### config.mk
export PLATFORM = ihp-sg13g2
export DESIGN_NAME = vector_tx_framer
export DESIGN_NICKNAME = d
export VERILOG_FILES = /design/src/rtl/p3p_pkg.sv /design/src/rtl/uart_tx_handshake.sv /design/src/rtl/vector_tx_framer.sv
export SDC_FILE = /design/constraint.sdc
export NUM_CORES = 1
export LEC_CHECK = 0
export BUFFER_PORTS_ARGS = -buffer_cell sg13g2_buf_2
export CAP_MARGIN = 20
export CORE_MARGIN = 20
export CORE_UTILIZATION = 55
export CTS_CLUSTER_DIAMETER = 50
export DETAILED_ROUTE_END_ITERATION = 10
export PLACE_DENSITY = 0.79
export SLEW_MARGIN = 20
export SYNTH_ARGS = -nofsm -noshare
export SYNTH_HDL_FRONTEND = slang
export SYNTH_HIERARCHICAL = 1
export SYNTH_SLANG_ARGS = --single-unit
### constraint.sdc
create_clock -name clk -period 3.7 [get_ports clk]
set_clock_uncertainty 0.1 [all_clocks]
set_input_delay 0.555 -clock clk [delete_from_list [all_inputs] [get_ports clk]]
set_output_delay 0.555 -clock clk [all_outputs]
set_load 0.005 [all_outputs]
### src/rtl/p3p_pkg.sv
// Shared types for the transmit framer: sample word and handshake FSM states.
package p3p_pkg;

  typedef logic signed [15:0] num;

  typedef enum logic [1:0] {
    IDLE,
    SEND,
    WAIT_DONE
  } tx_state_t;

endpackage

### src/rtl/uart_tx_handshake.sv
// Drives the uart send_data/tx_ready handshake for one frame at a time and counts completions.
module uart_tx_handshake
  import p3p_pkg::*;
#(
  parameter int unsigned CNT_W = 16
) (
  input  logic             clk,
  input  logic             reset,
  input  logic             start,
  input  logic             tx_ready,
  output logic             send_data,
  output logic             idle,
  output logic [CNT_W-1:0] frames_sent
);

  tx_state_t state_q;

  always_ff @(posedge clk) begin
    if (reset) begin
      state_q     <= IDLE;
      send_data   <= 1'b0;
      frames_sent <= '0;
    end else begin
      unique case (state_q)
        IDLE: begin
          if (start) begin
            state_q   <= SEND;
            send_data <= 1'b1;
          end
        end
        SEND: begin
          // The uart acknowledges by dropping tx_ready once it has latched the frame.
          if (!tx_ready) begin
            state_q   <= WAIT_DONE;
            send_data <= 1'b0;
          end
        end
        WAIT_DONE: begin
          if (tx_ready) begin
            state_q     <= IDLE;
            frames_sent <= frames_sent + CNT_W'(1);
          end
        end
        default: begin
          state_q   <= IDLE;
          send_data <= 1'b0;
        end
      endcase
    end
  end

  assign idle = (state_q == IDLE);

endmodule

### src/rtl/vector_tx_framer.sv
// Packs incoming samples into fixed-size frames, double-buffers them and hands them to the uart.
module vector_tx_framer
  import p3p_pkg::*;
#(
  parameter int unsigned n_tx_nums = 5,
  parameter int unsigned CNT_W     = 16
) (
  input  logic                 clk,
  input  logic                 reset,
  input  logic                 in_valid,
  input  num                   in_num,
  input  logic                 flush,
  input  logic                 tx_ready,
  output logic                 send_data,
  output num [n_tx_nums-1:0]   tx_nums,
  output logic                 busy,
  output logic                 overflow,
  output logic [CNT_W-1:0]     frames_sent
);

  localparam int unsigned     CntW    = $clog2(n_tx_nums + 1);
  localparam logic [CntW-1:0] LastIdx = CntW'(n_tx_nums - 1);

  num [n_tx_nums-1:0] fill_q;
  logic [CntW-1:0]    count_q;
  logic [CntW-1:0]    count_next;
  logic               pending_q;
  logic               idle;
  logic               transfer;
  logic               occupied;
  logic               accept;
  logic               drop;
  logic               last_word;
  logic               close_flush;
  logic               frame_done;

  always_comb begin
    transfer    = idle & pending_q & tx_ready;
    // A transfer empties the fill buffer in the same cycle, so that cycle's sample is kept.
    occupied    = pending_q & ~transfer;
    accept      = in_valid & ~occupied;
    drop        = in_valid & occupied;
    count_next  = count_q + CntW'(accept);
    last_word   = accept & (count_q == LastIdx);
    close_flush = flush & ~occupied & (count_next != '0);
    frame_done  = last_word | close_flush;
  end

  always_ff @(posedge clk) begin
    if (reset) begin
      fill_q    <= '0;
      count_q   <= '0;
      pending_q <= 1'b0;
      tx_nums   <= '0;
      overflow  <= 1'b0;
    end else begin
      if (transfer) begin
        tx_nums <= fill_q;
      end
      if (drop) begin
        overflow <= 1'b1;
      end
      for (int i = 0; i < int'(n_tx_nums); i++) begin
        if (accept && (count_q == CntW'(i))) begin
          fill_q[i] <= in_num;
        end else if (close_flush && (CntW'(i) >= count_next)) begin
          fill_q[i] <= '0;
        end
      end
      if (frame_done) begin
        pending_q <= 1'b1;
        count_q   <= '0;
      end else begin
        if (transfer) begin
          pending_q <= 1'b0;
        end
        count_q <= count_next;
      end
    end
  end

  uart_tx_handshake #(
    .CNT_W(CNT_W)
  ) u_handshake (
    .clk        (clk),
    .reset      (reset),
    .start      (transfer),
    .tx_ready   (tx_ready),
    .send_data  (send_data),
    .idle       (idle),
    .frames_sent(frames_sent)
  );

  assign busy = ~idle | pending_q;

endmodule

==> results.md <==
- CTS tree: done
- Worst Min Path Start: fill_q[75]$_SDFFE_PP0P_
- Die footprint: 42700 sq um
- Total Power: 0.00484 W
- Drt wl/cell: 24.2 um
- Lkg Pwr: 603 nW
- Seq/Total Area, Yosys: 59.0%
- Cts bufs inserted: 49
- Routed Wire Length: 30000 um
- Failing checks: max-fanout violations
- Hold Path End: tx_nums[75]$_SDFFE_PP0P_
- Gr usage total: 9.49%
- Count of non-filler cells in the finished layout: 1243
- Endpoints failing setup: 0
- Placed Area: 17600 sq um
- Critical path's slowest cell: nand3_1
- CTS root buffer: buf_8
- Critical Path RT: 3.84 ns
- HPWL Detailed: 22500 um
- Grt ovf: 0
- Synth cell types: 31
- Critical path class: register to register
- Antenna Diode Count: 0
- #FFs+latches synth: 184
- Multi-input logic area: 5310 sq um
- CP delay by family, top: buffers and inverters
- Crit end category: register
- First-pass GRT wire length: 46300 um
- Post-DR vias/cell: 5.48
- PortBufs: 119
- Nets: 1258
- R2R Path End: tx_nums[14]$_SDFFE_PP0P_
- Cts hold-fix bufs: 0
- Rows: 43
- Slowest stage delay, CP: 0.30 ns
- Max-fanout violation count: 1
- FF-to-FF path depth: 7
- Startpoint Class: register
- Largest family of logic cells by synthesized area: simple AND/OR/NAND/NOR gates
- Crit path buf inv count: 3
- Fmax: 542 MHz
- HP Class: register to register
- Hold-critical path depth: 2
- Clk buf depth: 3
- Largest net degree at the start of global routing: 17
- Drc violations: 0
- Worst path depth: 7
- Fraction of layout cells with a size suffix above 1: 14.4%
- Mapped Cells: 866
- Complex-gate fraction of the synthesized area: 12.2%
- Crit-path cells: nor2_1 -> nand3_1 -> inv_1 -> buf_1 -> buf_1 -> nand2_1 -> a21oi_1
- Routability cong.: 0.528
- Min Tclk post-route: 1.84 ns
- Sink Count: 184
- Max-cap violations: 0
- Final worst path period share: 49.8%
- # resized after CTS: 0
- RSZ-0062 raised after global routing: no
- Cell Pwr Density: 252 nW/um^2
- Worst vdd ir: 0.00546 V
- Clock H-tree levels: 5
- Vias in the first global route: 6956
- Core Region: 27000 sq um
- Post-synthesis simple-gate area fraction: 19.4%
- Xor/xnor share of the synthesized area: 0.570%
- Number of hold violations in the final report: 0
- Area Overhead vs Synth: 25.5%
- Final slew viol count: 0
- Maximum fanout along the worst path: 8
- Number of antenna violations at the first check in global routing: 0
- FILL cells: 1234
- Worst-Skew Late Latency: 0.37 ns
- Starting Density: 56.6%
- Slew @ Worst Pin: 0.450 ns
- TritonRoute pass-1 iters: 4
- Mean Syn Cell Area: 17.6 sq um
- I/O pin total: 120
- Most frequent cell on the critical path: buf_1
- R2R Path Start: u_handshake/state_q[0]$_SDFFE_PP0P_
- R2r setup slk: 1.86 ns
- Mux cell area share after synthesis: 2.61%
- Post-CTS setup buffer count: 0
- Mapped Area: 15300 sq um
- Die H: 207 um
- Crit path DAT: 1.98 ns
- Slew HR: 82.0%
- Via count: 6806
- Final ANT Viol Nets: 0
- Placed Cells incl. Taps: 1186
- Final instance area: 19200 sq um
- Yosys warnings: 4
- Final setup TNS: 0 ns
- Hold slack: 0.188 ns
- FF/Latch Area: 9010 sq um
- Well Taps: 0
- Die Span X: 207 um
- Initial DRC count: 336
- Clock-pin slew on the worst setup and hold paths: 0.03 ns
- Outcome: complete, but fails checks
## metal layers
metal	GRT usage [%]	wire length [um]	vias to the layer above
Metal1	-	-	3604
Metal2	24.7	16700	3077
Metal3	14.4	12600	125
Metal4	0.0526	741	0
Metal5	0	0	-
## worst max-delay path by stage
stage	startpoint	to	slack, ns
6_report	u_handshake/state_q[0]$_SDFFE_PP0P_	tx_nums[14]$_SDFFE_PP0P_	1.86
5_1_grt	u_handshake/state_q[0]$_SDFFE_PP0P_	tx_nums[14]$_SDFFE_PP0P_	1.66
4_1_cts	u_handshake/state_q[0]$_SDFFE_PP0P_	tx_nums[14]$_SDFFE_PP0P_	1.84
3_5_place_dp	reset	tx_nums[30]$_SDFFE_PP0P_	1.55
3_3_place_gp	reset	tx_nums[30]$_SDFFE_PP0P_	1.61
2_1_floorplan	tx_ready	u_handshake/frames_sent[11]$_SDFFE_PP0P_	2.14
## worst register-to-register path: stages (launching register included)
cell,delay [ns]
dfrbpq_1,0.22
nor2_1,0.14
nand3_1,0.30
inv_1,0.28
buf_1,0.24
buf_1,0.21
nand2_1,0.11
a21oi_1,0.10
## power by group
group          total [W]  switching, W  internal [W]
clock network    0.00191      0.000619       0.00129
logic           0.000187      0.000127     0.0000603
registers        0.00274     0.0000109       0.00273
total            0.00484      0.000756       0.00408
## placed cells by master (no fill, tap or decap)
cell / synthesis / layout
buf_8: 7 / 33
or2_2: 1 / 1
mux2_1: 22 / 22
nand2_1: 170 / 170
dfrbpq_1: 184 / 184
a21oi_1: 112 / 112
a21oi_2: 1 / 1
xnor2_1: 6 / 6
or3_1: 6 / 6
buf_1: 37 / 88
nor2_1: 17 / 17
tiehi: 2 / 184
nor2_2: 2 / 2
nand3b_1: 1 / 1
a21o_1: 20 / 20
o21ai_1: 58 / 58
or4_1: 1 / 1
nand3_1: 22 / 22
inv_1: 43 / 51
nand2_2: 1 / 1
nor4_2: 4 / 4
a221oi_1: 4 / 4
nand2b_1: 34 / 34
and2_1: 1 / 1
nor3_1: 6 / 6
buf_16: 0 / 16
nor2b_1: 41 / 41
nand4_1: 35 / 35
buf_2: 19 / 119
nor4_1: 1 / 1
nor3_2: 2 / 2
## registers in the layout, summed over array words and instances (netlist names)
signal and cells:
u_handshake/state_q 2, u_handshake/send_data 1, tx_nums 80, count_q 3, pending_q 1, overflow 1, fill_q 80, u_handshake/frames_sent 16
## final cells by class
cell class,instances,share of cell area (%)
timing repair buffer,207,8.97
clock inverter,8,0.227
inverter,43,1.22
tie,184,6.97
clock buffer,49,7.85
multi-input combinational,568,27.7
sequential,184,47.0
## logic make-up (layout without fill, tap and decap cells)
| family | Yosys count | count (layout) |
|---|---|---|
| flip-flops | 184 | 184 |
| AO/OA/AOI/OAI | 195 | 195 |
| AND/OR/NAND/NOR | 345 | 345 |
| XOR/XNOR | 6 | 6 |
| buffers and inverters | 112 | 307 |
| multiplexers | 22 | 22 |
| other | 2 | 184 |
## cell usage after synthesis
master	instances	area (sq um)
nand2b_1	34	308
nand2_2	1	10.9
a21oi_1	112	1020
nand2_1	170	1230
buf_8	7	165
a21oi_2	1	14.5
and2_1	1	9.07
nand3b_1	1	12.7
inv_1	43	234
nor2b_1	41	372
a21o_1	20	254
nand4_1	35	381
tiehi	2	14.5
or4_1	1	14.5
dfrbpq_1	184	9010
mux2_1	22	399
or2_2	1	10.9
nor3_1	6	54.4
nor4_1	1	10.9
nor2_2	2	21.8
o21ai_1	58	526
nand3_1	22	200
buf_4	6	87.1
buf_2	19	172
nor4_2	4	87.1
xnor2_1	6	87.1
or3_1	6	76.2
a221oi_1	4	58.1
nor3_2	2	32.7
buf_1	37	269
nor2_1	17	123
## metrics by stage
step / util, % / setup WS, ns
after floorplan: - / 2.14
after global placement: 65.3 / 1.61
after detailed placement: 65.3 / 1.55
after CTS: 71.0 / 1.84
after global routing: 71.0 / 1.66
final: 71.0 / 1.86
Note: power is estimated with default switching activity, not from simulation.
